`src/rtl/blink_rate_sel.sv`:
```
// Push-button rate selector: a debounced press steps the LED blink rate
// through 1 Hz, 2 Hz, 4 Hz and OFF.
module blink_rate_sel #(
  parameter int CLK_HZ     = 125000000,
  parameter int DEB_CYCLES = 2500000,
  parameter int CNT_W      = 27
) (
  input  logic       clk,
  input  logic       rst_n,
  input  logic       btn,
  output logic       led,
  output logic [1:0] rate,
  output logic       btn_pressed
);

  localparam logic [1:0]       RATE_1HZ  = 2'd0;
  localparam logic [1:0]       RATE_2HZ  = 2'd1;
  localparam logic [1:0]       RATE_OFF  = 2'd3;
  localparam logic [CNT_W-1:0] CNT_ONE   = CNT_W'(1);
  localparam logic [CNT_W-1:0] DEB_LAST  = CNT_W'(DEB_CYCLES - 1);
  localparam logic [CNT_W-1:0] HALF0_END = CNT_W'(CLK_HZ / 2 - 1);
  localparam logic [CNT_W-1:0] HALF1_END = CNT_W'(CLK_HZ / 4 - 1);
  localparam logic [CNT_W-1:0] HALF2_END = CNT_W'(CLK_HZ / 8 - 1);

  logic             sync1_q, sync1_d;
  logic             sync2_q, sync2_d;
  logic             deb_q, deb_d;
  logic [CNT_W-1:0] deb_cnt_q, deb_cnt_d;
  logic [CNT_W-1:0] hp_cnt_q, hp_cnt_d;
  logic             led_q, led_d;
  logic [1:0]       rate_q, rate_d;
  logic             btn_pressed_q, btn_pressed_d;
  logic             press_s;
  logic [CNT_W-1:0] half_end_s;

  // Synchronizer and debounce filter.
  always_comb begin
    sync1_d   = btn;
    sync2_d   = sync1_q;
    deb_d     = deb_q;
    deb_cnt_d = '0;
    if (sync2_q != deb_q) begin
      if (deb_cnt_q == DEB_LAST) begin
        deb_d     = sync2_q;
        deb_cnt_d = '0;
      end else begin
        deb_cnt_d = deb_cnt_q + CNT_ONE;
      end
    end else begin
      deb_cnt_d = '0;
    end
  end

  // Only an accepted 0->1 transition of the debounced level counts as a press.
  assign press_s = sync2_q & ~deb_q & (deb_cnt_q == DEB_LAST);

  always_comb begin
    case (rate_q)
      RATE_1HZ: half_end_s = HALF0_END;
      RATE_2HZ: half_end_s = HALF1_END;
      default:  half_end_s = HALF2_END;
    endcase
  end

  // Rate stepping and half-period blink generator; a press outranks a terminal count.
  always_comb begin
    btn_pressed_d = press_s;
    rate_d        = rate_q;
    led_d         = led_q;
    hp_cnt_d      = hp_cnt_q;
    if (press_s) begin
      rate_d   = rate_q + 2'd1;
      hp_cnt_d = '0;
      led_d    = (rate_d == RATE_OFF) ? 1'b0 : led_q;
    end else if (rate_q == RATE_OFF) begin
      led_d    = 1'b0;
      hp_cnt_d = '0;
    end else if (hp_cnt_q == half_end_s) begin
      led_d    = ~led_q;
      hp_cnt_d = '0;
    end else begin
      hp_cnt_d = hp_cnt_q + CNT_ONE;
    end
  end

  // State registers.
  always_ff @(posedge clk or negedge rst_n) begin
    if (!rst_n) begin
      sync1_q       <= 1'b0;
      sync2_q       <= 1'b0;
      deb_q         <= 1'b0;
      deb_cnt_q     <= '0;
      hp_cnt_q      <= '0;
      led_q         <= 1'b0;
      rate_q        <= 2'd0;
      btn_pressed_q <= 1'b0;
    end else begin
      sync1_q       <= sync1_d;
      sync2_q       <= sync2_d;
      deb_q         <= deb_d;
      deb_cnt_q     <= deb_cnt_d;
      hp_cnt_q      <= hp_cnt_d;
      led_q         <= led_d;
      rate_q        <= rate_d;
      btn_pressed_q <= btn_pressed_d;
    end
  end

  assign led         = led_q;
  assign rate        = rate_q;
  assign btn_pressed = btn_pressed_q;

endmodule

```
`config.mk`:
```
export PLATFORM = asap7
export DESIGN_NAME = blink_rate_sel
export DESIGN_NICKNAME = d
export VERILOG_FILES = /design/src/rtl/blink_rate_sel.sv
export SDC_FILE = /design/constraint.sdc
export NUM_CORES = 1
export LEC_CHECK = 0
export ABC_CLOCK_PERIOD_IN_PS = 660
export BUFFER_PORTS_ARGS = -buffer_cell BUFx4_ASAP7_75t_R
export CAP_MARGIN = 20
export CORE_MARGIN = 1.2
export CORE_UTILIZATION = 49
export CORNER = BC
export CTS_CLUSTER_SIZE = 8
export DETAILED_ROUTE_END_ITERATION = 8
export HOLD_SLACK_MARGIN = 15.0
export MAX_ROUTING_LAYER = M5
export PLACE_DENSITY = 0.76
export SETUP_SLACK_MARGIN = 10.0
export SYNTH_ARGS = -nofsm -noshare
export SYNTH_HDL_FRONTEND = slang
export SYNTH_SLANG_ARGS = --single-unit
```
`constraint.sdc`:
```
# times in ps, capacitances in fF
create_clock -name clk -period 660 [get_ports clk]
set_clock_uncertainty 10 [all_clocks]
set_input_delay 66 -clock clk [delete_from_list [all_inputs] [get_ports clk]]
set_output_delay 66 -clock clk [all_outputs]
set_load 2 [all_outputs]
```
-- Word-level counts from Yosys, hierarchy flattened
Cells that the tools add are included.
Widths: inputs -> output; s select.
- register bits after elaboration: 61
- latch bits: 0
- RAM bits: 0
- memory bits (read-only): 0
- output and inout bits: 4
- word-level logic and storage cells: 36
- memories kept: 0
- add/sub/neg operators: 3
- multipliers: 0
- div/mod/pow operators: 0
- order comparisons: 0
- equal/unequal tests: 7
- shift-type cells: 0
- multiplexer cells: 10
- bitwise logic cells: 4
- reduce and logical (&&, ||, !) cells: 4
- operator list (operator ; number):
    $mux 27 ; 5
    $add 27x1->27 const B ; 2
    $pmux 26 s2 ; 1
    $eq 27x22->1 const B ; 1
    $eq 27x27->1 ; 1
    $eq 2x2->1 const B ; 2
    $mux 1 ; 4
    $reduce_and 2->1 ; 2
    $reduce_bool 3->1 ; 1
    $add 2x1->2 const B ; 1
    $and 1x1->1 ; 2
    $eq 2x1->1 const B ; 1
    $logic_not 2->1 ; 1
    $ne 2x1->1 const B ; 1
    $not 1->1 ; 2
    $ne 1x1->1 ; 1

-- Depth between registers and ports, before layout
Gate-level depths: netlist of run 1.
- depth after elaboration: 6
- gate-level depth with buffers: 8

-- Least setup slack after synthesis of run 1
No wires, ideal clock.
- path kind: reg-to-reg
- start point: register hp_cnt_q[15]
- end point: register hp_cnt_q[25]
- setup time: 14.6 ps
- arrival time: 224.2 ps
- setup slack: 411.1 ps
- cell stages (with the launch flop): 7
- path buffers: 0
- cells stage by stage: DFFASRHQNx1 > OR4x1 > OR4x1 > OR4x1 > OR5x1 > XNOR2x2 > AND2x2
- cells in the longest elaborated chain, start to end: 4
- elaborated cells between the ends (all ways): 5
- classes of those cells: 1 x add/sub; 1 x eq/ne; 3 x mux
- ends and longest elaborated chain (item ; RTL line ; RTL):
    start: declaration ; 29 ; logic [CNT_W-1:0] hp_cnt_q, hp_cnt_d;
    start signal: assignment ; 102 ; hp_cnt_q <= hp_cnt_d;
    $add 27x1->27 or $eq 27x27->1 (tied branches) ; 82, 78 ;
    $mux 27 * ; 78 ; end else if (hp_cnt_q == half_end_s) begin
    $mux 27 * ; 75 ; end else if (rate_q == RATE_OFF) begin
    $mux 27 * ; 71 ; if (press_s) begin
    net hp_cnt_d[25] ; 29 ;
The timed path passes the listed nets; every way through them passes the cells marked *.
A chain may end at the register's enable or synchronous reset.

-- Final worst setup path of run 1
- start point: register rate_q[1] (netlist: rate[1])
- end point: register hp_cnt_q[20]
- cells in the longest elaborated chain, start to end: 6
- elaborated cells between the ends (all ways): 8
- classes of those cells: 3 x eq/ne; 4 x mux; 1 x reduce/logical
- ends and longest elaborated chain (item ; RTL line ; RTL):
    start: declaration ; 31 ; logic [1:0] rate_q, rate_d;
    start signal: assignment ; 104 ; rate_q <= rate_d;
    $eq 2x1->1 or $logic_not 2->1 (tied branches) ; 58 ; case (rate_q)
    $pmux 26 s2 ; 58 ;
    $eq 27x27->1 ; 78 ;
    $mux 27 ; 78 ;
    $mux 27 * ; 75 ;
    $mux 27 * ; 71 ;
    net hp_cnt_d[20] ; 29 ;
Marked as above.

==> impl_metrics.yaml, run 1 <==
outcome:
  status: "complete, no violations"
critical_path:
  critical_path_class: "reg -> reg"
  path_cells: "INVx2 -> OR4x1 -> OA33x2 -> OR4x2 -> AND2x4 -> OA211x2"
  crit_required_ps: 692
  r2r-start: "rate[1]"
  cp_max_fo: 20
  rrSetupSlack_ps: 386
  arrival_ps: 306
  cp_slowest_cell: "DFFASRHQNx1"
  r2r_end: "hp_cnt_q[20]"
  start_kind: "register"
  path_buf_inv: 1
  path_delay_family: "simple AND/OR/NAND/NOR gates"
  rr_worst_depth: 6
  endpoint_kind: "register"
  slowest_delay_ps: 74
drt:
  route.detailed.drc: 0
  drtAntennaViolNets: 0
  highest_layer: "M5"
  wl_m4_um: 60
  wl_m3_um: 362
  drt_iter0_markers: 139
  wirelength_um: 750
  wire_per_inst_um: 1.70
  vias_per_cell: 6.85
  wl_m2_um: 311
  dr.pass1.iters: 4
  vias: 3027
cts:
  path_clk_slew_ps: 25
  cts_inserted_buffers: 9
  cts.sinks: 61
  cts_tree: "built"
  cts.repair.resized: 0
  clkLatencyLatePin_ps: 46
  clock_path_buffers: 2
  cts_hold_buffers: 1
  postCtsSetupBuffers: 0
  clock-root-buffer: "BUFx2"
  cts.htree.levels: 3
global_routing:
  grt.overflow.total: 0
  grt_pass1_wl_mm: 1.25
  grt_usage: 0.0846
  grt_pass1_vias: 2734
  grt_start_max_net_pins: 62
timing:
  rsz0062_at_grt: "no"
  setup_viol: 0
  worst_slack_ps: 386
  relSlewSlack: 0.610
  fmax_ghz: 3.65
  period_needed_ps: 274
  worstMarginPinSlew_ps: 125
  hold_viol_final: 0
  final_max_slew_viol_count: 0
  holdWs_ps: 18.1
  tns_ps: 0
  min_period_over_period: 0.416
power_and_ir_drop:
  power.leakage_nw: 22.8
  peakVddDrop_mv: 0.948
  power_density_mw_per_mm2: 3470
logic_synthesis:
  syn_inst: 298
  synth_top_area_cell: "DFFASRHQNx1"
  synthTopCellsByCount: "DFFASRHQNx1, AND3x1, NAND2x1"
  ys_seq_area_frac: 0.501
  async_flop_share: 1.00
  netlist_area_um2: 46.2
  yosysUniqueCellTypes: 33
  synthMostInstantiatedCell: "DFFASRHQNx1"
  synth_area_leaders: "DFFASRHQNx1, AND3x1, NAND2x1"
  ys_warn_count: 1
  synth_top_area_frac: 0.501
  synthFlopType: "DFFASRHQNx1"
  synth_area_per_cell_um2: 0.155
  synth-seq-cells: 61
floorplan:
  core_um2: 91.3
  initial_core_util: 0.506
  die_w_um: 12.1
  io_pins: 7
  rows: 35
  dieArea_um2: 147
  dieHeight_um: 12.1
cells_and_area:
  n_antenna_cell: 0
  fillers: 499
  area_growth_pct: 12.4
  nets: 370
  drive_gt1_frac: 0.191
  final_util: 0.569
run:
  drv_cap: 0
placed_design:
  hpwlAfterDp_um: 537
  dp_slack_ps: 394
  port_buffers: 6
  place_congestion: 0.649
min_path:
  hp-class: "in -> async"
==> sequential cells by signal, summed over array words and instances, names as in the netlist <==
signal       flops
sync2_q          1
deb_cnt_q       27
deb_q            1
hp_cnt_q        27
led              1
btn_pressed      1
rate             2
sync1_q          1
==> cell usage in the layout (no fill, tap or decap) <==
cell type / synthesis / layout
AO211x2: 1 / 1
OAI22x1: 1 / 1
AOI21x1: 5 / 5
AOI211x1: 1 / 1
OA211x2: 3 / 3
AND2x2: 9 / 9
AND4x1: 5 / 5
INVx4: 0 / 3
AND5x1: 6 / 6
DFFASRHQNx1: 61 / 61
BUFx2: 2 / 10
AND2x4: 1 / 1
BUFx4: 0 / 6
OR2x2: 9 / 9
OR4x1: 18 / 18
INVx2: 3 / 3
OR5x2: 1 / 1
NOR2x1: 4 / 4
OR5x1: 7 / 7
XNOR2x2: 8 / 8
BUFx8: 0 / 2
INVx3: 0 / 2
INVx1: 24 / 24
AO221x1: 1 / 1
XOR2x2: 10 / 10
NAND2x1: 25 / 25
OAI21x1: 16 / 16
OR3x1: 21 / 21
OA21x2: 1 / 1
OR4x2: 1 / 1
OA33x2: 1 / 1
AND3x1: 45 / 45
TIEHIx1: 1 / 61
==> worst max path at each step <==
stage	slack, ps	end	start	depth (start not counted)
3_5_place_dp	394	hp_cnt_q[20]	rate[1]	6
2_1_floorplan	411	hp_cnt_q[25]	hp_cnt_q[15]	6
5_1_grt	381	hp_cnt_q[20]	rate[1]	6
6_report	386	hp_cnt_q[20]	rate[1]	6
3_3_place_gp	398	hp_cnt_q[20]	rate[1]	6
4_1_cts	390	hp_cnt_q[20]	rate[1]	6
==> layer usage <==
metal | GRT usage | up-vias
M1 | - | 1134
M7 | - | -
M6 | - | 0
M2 | 0.158 | 1703
M5 | 0.0216 | 0
M4 | 0.0178 | 16
M3 | 0.122 | 174
==> worst reg2reg max path, stage by stage, from the launching register on <==
cell and delay [ps]:
DFFASRHQNx1 74, INVx2 23, OR4x1 30, OA33x2 30
OR4x2 41, AND2x4 26, OA211x2 38
==> stage by stage <==
stage | total power [mW] | instances | area (µm²)
finish | 0.180 | 442 | 51.9
global route | 0.187 | 442 | 51.9
CTS | 0.181 | 442 | 51.9
detailed placement | 0.0927 | 425 | 50.4
global placement | 0.0926 | 425 | 50.4
floorplan | 0.0894 | 358 | 48.8
==> cell families after synthesis <==
family / synth area share
buf+inv: 0.0486
xor+xnor: 0.0625
flops: 0.501
simple gates: 0.306
other cells: 0.000947
compound gates: 0.0811
==> power by group <==
part           internal [mW]  switching [mW]
clock                 0.0361          0.0539
combinational        0.00191         0.00746
sequential            0.0796         0.00115
==> layout make-up <==
cell class / count / area (µm²) / area share
Clock buffer: 11 / 1.01 / 0.0194
Tap cell: 70 / 2.04 / 0.0393
Clock inverter: 5 / 0.408 / 0.00786
Sequential cell: 61 / 23.1 / 0.445
Tie cell: 61 / 2.67 / 0.0514
Multi-Input combinational cell: 200 / 20.8 / 0.400
Inverter: 27 / 1.22 / 0.0236
Timing Repair Buffer: 7 / 0.685 / 0.0132
(Power assumes the default switching activity.)
==> run 2: changes to the inputs <==
ABC_CLOCK_PERIOD_IN_PS = 277   (was 660)
clock period = 277 ps   (was 660 ps; I/O delays follow)
==> run 2 against run 1 <==
  * Cell count grew 4.1%
  * Clock power increased to 2.7 times the previous value
  * Global-route usage rose by 0.33 points
  * Combinational power grew to 2.6 times the previous value
  * Register-to-register slack got worse by 360 ps
  * Die area unchanged
  * First-iteration DRC count rose by 16%
  * Utilization grew 1.8 points
  * Non-clock buffer count rose by 18
  * Total power grew to 2.5 times the previous value
  * Fmax is 8.6% higher
==> impl_metrics.yaml, run 2 (synthesis results as in run 1) <==
critical_path:
  path_buf_inv: 1
  slowest_delay_ps: 62
  path_cells: "OR5x2 -> INVx2 -> AND4x1 -> AOI21x1 -> AND2x4 -> OA211x2"
  cp-startpoint: "deb_cnt_q[0]"
  endpoint_kind: "register"
  arrival_ps: 286
  path_delay_family: "simple AND/OR/NAND/NOR gates"
  start_kind: "register"
  cp_slowest_cell: "DFFASRHQNx1"
  crit_required_ps: 310
  cp_max_fo: 20
  r2r-start: "deb_cnt_q[0]"
  critical_path_class: "reg -> reg"
placed_design:
  place_area_um2: 51.6
  hpwlAfterDp_um: 557
  dp_cells: 438
  port_buffers: 6
  dp_slack_ps: 28.5
  place_congestion: 0.637
cts:
  clock_path_buffers: 2
  cts.repair.resized: 0
  cts.sinks: 61
  cts_inserted_buffers: 9
  cts_tree: "built"
  postCtsSetupBuffers: 0
  clkLatencyLatePin_ps: 47
  clock-root-buffer: "BUFx2"
  cts.htree.levels: 3
  path_clk_slew_ps: 26
drt:
  route.detailed.drc: 0
  wl_m4_um: 62
  drtAntennaViolNets: 0
  wl_m2_um: 324
  vias_per_cell: 6.65
  vias: 3061
  dr.pass1.iters: 4
  wire_per_inst_um: 1.70
  drt_iter0_markers: 161
  wirelength_um: 781
  wl_m3_um: 379
timing:
  period_needed_ps: 252
  fmax_ghz: 3.96
  rsz0062_at_grt: "no"
  tns_ps: 0
  min_period_over_period: 0.911
  worstMarginPinSlew_ps: 195
  final_max_slew_viol_count: 0
  setup_viol: 0
  hold_viol_final: 0
  relSlewSlack: 0.390
  worst_slack_ps: 24.6
global_routing:
  grt_pass1_wl_mm: 1.30
  grt_usage: 0.0879
  grt_pass1_vias: 2771
  grt_start_max_net_pins: 62
  grt.overflow.total: 0
power_and_ir_drop:
  power.leakage_nw: 25.2
  p_int_mw: 0.305
  p_sw_mw: 0.151
  p_clk_frac: 0.525
  power_density_mw_per_mm2: 8500
  peakVddDrop_mv: 2.51
  combinationalPowerShare: 0.053
  p_sw_frac: 0.332
  p_seq_frac: 0.423
floorplan:
  dieHeight_um: 12.1
  initial_core_util: 0.506
  die_w_um: 12.1
  core_um2: 91.3
  dieArea_um2: 147
  io_pins: 7
  rows: 35
min_path:
  hp-class: "in -> reg"
  hold_start: "btn"
cells_and_area:
  nets: 388
  final_area_um2: 53.6
  instances_no_fill: 460
  n_antenna_cell: 0
  layout_common_cells: "DFFASRHQNx1, TIEHIx1, AND3x1"
  area_growth_pct: 16.1
  drive_gt1_frac: 0.228
outcome:
  status: "complete, no violations"
run:
  drv_cap: 0
==> run 2: changes by cell type in the layout (fill, tap and decap cells not counted) <==
| cell | previous run | this run |
|---|---|---|
| INVx5 | 0 | 1 |
| INVx3 | 2 | 1 |
| BUFx12 | 0 | 1 |
| BUFx2 | 10 | 15 |
| BUFx3 | 0 | 13 |
| INVx4 | 3 | 2 |
==> run 2: path summary, 6_finish.rpt <==
path / to / slack [ps] / depth (start not counted)
max in group asynchronous: hp_cnt_q[8] / 180 / 3
max: hp_cnt_q[20] / 25 / 6
min reg2reg: sync2_q / 22 / 1
max reg2reg: hp_cnt_q[20] / 25 / 6
min in group asynchronous: deb_cnt_q[22] / 35 / 3
min: sync1_q / 20 / 5
==> run 2: area by class of cell <==
| cell class | instances | area, µm² |
|---|---|---|
| timing repair buffer | 25 | 2.19 |
| sequential | 61 | 23.1 |
| fill | 476 | 37.7 |
| tap | 70 | 2.04 |
| tie | 61 | 2.67 |
| multi-input combinational | 200 | 20.8 |
| clock inverter | 4 | 0.350 |
| inverter | 27 | 1.22 |
| clock buffer | 12 | 1.24 |
==> run 2: power by group through the flow <==
stage	clock network, mW	logic, mW	registers, mW
5_1_grt	0.253	0.0261	0.193
6_report	0.239	0.0240	0.193
3_3_place_gp	0	0.0218	0.199
4_1_cts	0.241	0.0237	0.193
3_5_place_dp	0	0.0219	0.199
2_1_floorplan	0	0.0142	0.199
==> run 2: worst reg2reg max path: stages (launching register included) <==
cell and delay [ps]:
DFFASRHQNx1 62, OR5x2 55, INVx2 9, AND4x1 36, AOI21x1 15, AND2x4 26, OA211x2 36
==> run 2: what timing repair did <==
action                                 4_1_cts  5_1_grt
hold buffers                                 6        0
setup endpoints to repair                    0        0
endpoints found under the hold margin       62        0
==> run 2: per-stage QoR <==
stage / utilization / power (mW) / hold slack, ps
finish: 0.587 / 0.456 / 20.3
global route: 0.587 / 0.472 / 17.6
CTS: 0.587 / 0.458 / 19.4
detailed placement: 0.565 / 0.221 / 21.4
global placement: 0.565 / 0.221 / 21.4
floorplan: - / 0.213 / 0.797
==> run 2: metal layers <==
layer | global-route usage | up-vias | part of all wire
M1 | - | 1170 | -
M2 | 0.166 | 1724 | 0.41
M3 | 0.127 | 152 | 0.49
M4 | 0.0207 | 15 | 0.079
M5 | 0.0175 | 0 | 0.018
M6 | - | 0 | 0
M7 | - | - | 0
==> run 3: changes to the inputs <==
ABC_CLOCK_PERIOD_IN_PS = 220   (was 277)
CTS_BUF_LIST = BUFx8_ASAP7_75t_R   (was default)
PLACE_DENSITY = 0.79   (was 0.76)
clock period = 220 ps   (was 277 ps; I/O delays follow)
==> run 3 against run 2 <==
  * The flow now finishes with violations (negative setup slack)
  * Largest power group unchanged
  * Largest cell class unchanged
  * Setup slack got worse by 36 ps
  * Utilization up 9.8 points
  * Count of clock-buffer cells in the layout is 2 lower
==> impl_metrics.yaml, run 3 (synthesis results as in run 1) <==
drt:
  drt_iter0_markers: 106
  vias_per_cell: 6.60
  route.detailed.drc: 0
  vias: 3599
  wirelength_um: 969
  drtAntennaViolNets: 0
  wire_per_inst_um: 1.78
  dr.pass1.iters: 4
cells_and_area:
  nets: 475
  drive_gt1_frac: 0.368
  n_antenna_cell: 0
  layout_commonest_cell: "BUFx3"
  area_growth_pct: 35.4
  final_util: 0.685
  fillers: 409
  layout_common_cells: "BUFx3, DFFASRHQNx1, TIEHIx1"
cts:
  clkLatencyLatePin_ps: 40
  cts.sinks: 61
  clock_path_buffers: 2
  cts.htree.levels: 3
  path_clk_slew_ps: 10
  cts_tree: "built"
  cts_inserted_buffers: 9
  clock-root-buffer: "BUFx8"
outcome:
  status: "finished, violations left"
  violations: "negative setup slack"
global_routing:
  grt_pass1_vias: 3444
  grt_pass1_wl_mm: 1.62
  grt_start_max_net_pins: 62
  grt.overflow.total: 0
  grt_usage: 0.111
timing:
  worst_slack_ps: -11.3
  final_max_slew_viol_count: 0
  worstMarginPinSlew_ps: 215
  rsz0062_at_grt: "yes"
  hold_viol_final: 0
  relSlewSlack: 0.328
  setup_viol: 20
  tns_ps: -117
  period_needed_ps: 231
  min_period_over_period: 1.05
  holdWs_ps: 22.4
  fmax_ghz: 4.32
floorplan:
  initial_core_util: 0.506
  rows: 35
  dieHeight_um: 12.1
  io_pins: 7
  core_um2: 91.3
  dieArea_um2: 147
  die_w_um: 12.1
min_path:
  hp-class: "reg -> reg"
critical_path:
  endpoint_kind: "register"
  critical_path_class: "reg -> reg"
  rrSetupSlack_ps: -11
  cp_max_fo: 5
  arrival_ps: 247
  crit_required_ps: 236
  start_kind: "register"
run:
  drv_cap: 0
power_and_ir_drop:
  power.leakage_nw: 40.6
  peakVddDrop_mv: 4.73
  power_density_mw_per_mm2: 10300
placed_design:
  hpwlAfterDp_um: 681
  dp_slack_ps: -11.2
  place_congestion: 0.677
  port_buffers: 6
## run 3: cell types whose count changed in the layout (fill, tap and decap cells not counted), sizes merged
cell,change
BUF,+85
## run 3: where the power goes
part	switching (mW)	leakage [nW]	internal, mW
sequential	0.00198	6.23	0.242
combinational	0.0266	32.7	0.0118
clock	0.152	1.64	0.210
total	0.181	40.6	0.464
## run 3: final cells by class
cell class | count | area [µm²] | area share
tie cells | 61 | 2.67 | 0.0427
repair buffers | 112 | 10.3 | 0.165
multi-input cells | 200 | 21.2 | 0.339
well taps | 70 | 2.04 | 0.0326
clock buffers | 10 | 1.75 | 0.0280
clock inverters | 4 | 0.219 | 0.00350
inverters | 27 | 1.22 | 0.0196
flip-flops and latches | 61 | 23.1 | 0.370
## run 3: what timing repair did
item / 4_1_cts / 5_1_grt
hold buffers: 6 / 0
setup endpoints to repair: 43 / 39
hold endpoints to repair: 62 / 0
gates cloned: 1 / 0
setup buffers: 21 / 7
resized for setup: 9 / 4
pin swaps: 29 / 15
## run 3: stage by stage
stage | total power [mW] | area [µm²] | cells
after detailed placement | 0.281 | 57.1 | 497
after global placement | 0.280 | 57.1 | 497
final | 0.645 | 62.5 | 545
after floorplan | 0.268 | 49.0 | 358
after CTS | 0.645 | 61.7 | 539
after global routing | 0.663 | 62.5 | 545
## run 3: critical path, cell delays in order, from the launching register on
cell	delay [ps]
DFFASRHQNx1	45
OR5x1	46
OR3x1	27
OR4x1	29
OR2x2	21
XOR2x2	24
AND2x2	14
## run 3: worst paths after layout
| check | from | depth (start not counted) | end |
|---|---|---|---|
| setup / recovery | hp_cnt_q[1] | 6 | hp_cnt_q[11] |
| hold / removal | sync1_q | 1 | sync2_q |
| setup reg to reg | hp_cnt_q[1] | 6 | hp_cnt_q[11] |
| hold reg to reg | sync1_q | 1 | sync2_q |
| max in group asynchronous | rst_n | 3 | hp_cnt_q[24] |
| min in group asynchronous | rst_n | 3 | hp_cnt_q[15] |
## run 3: routing by layer
metal  global-route usage  wire length, µm  vias to the layer above
M6                      -                0                        0
M7                      -                0                        -
M1                      -                -                     1342
M2                  0.178              316                     1998
M4                 0.0191               93                       20
M5                 0.0266               18                        0
M3                  0.188              541                      239
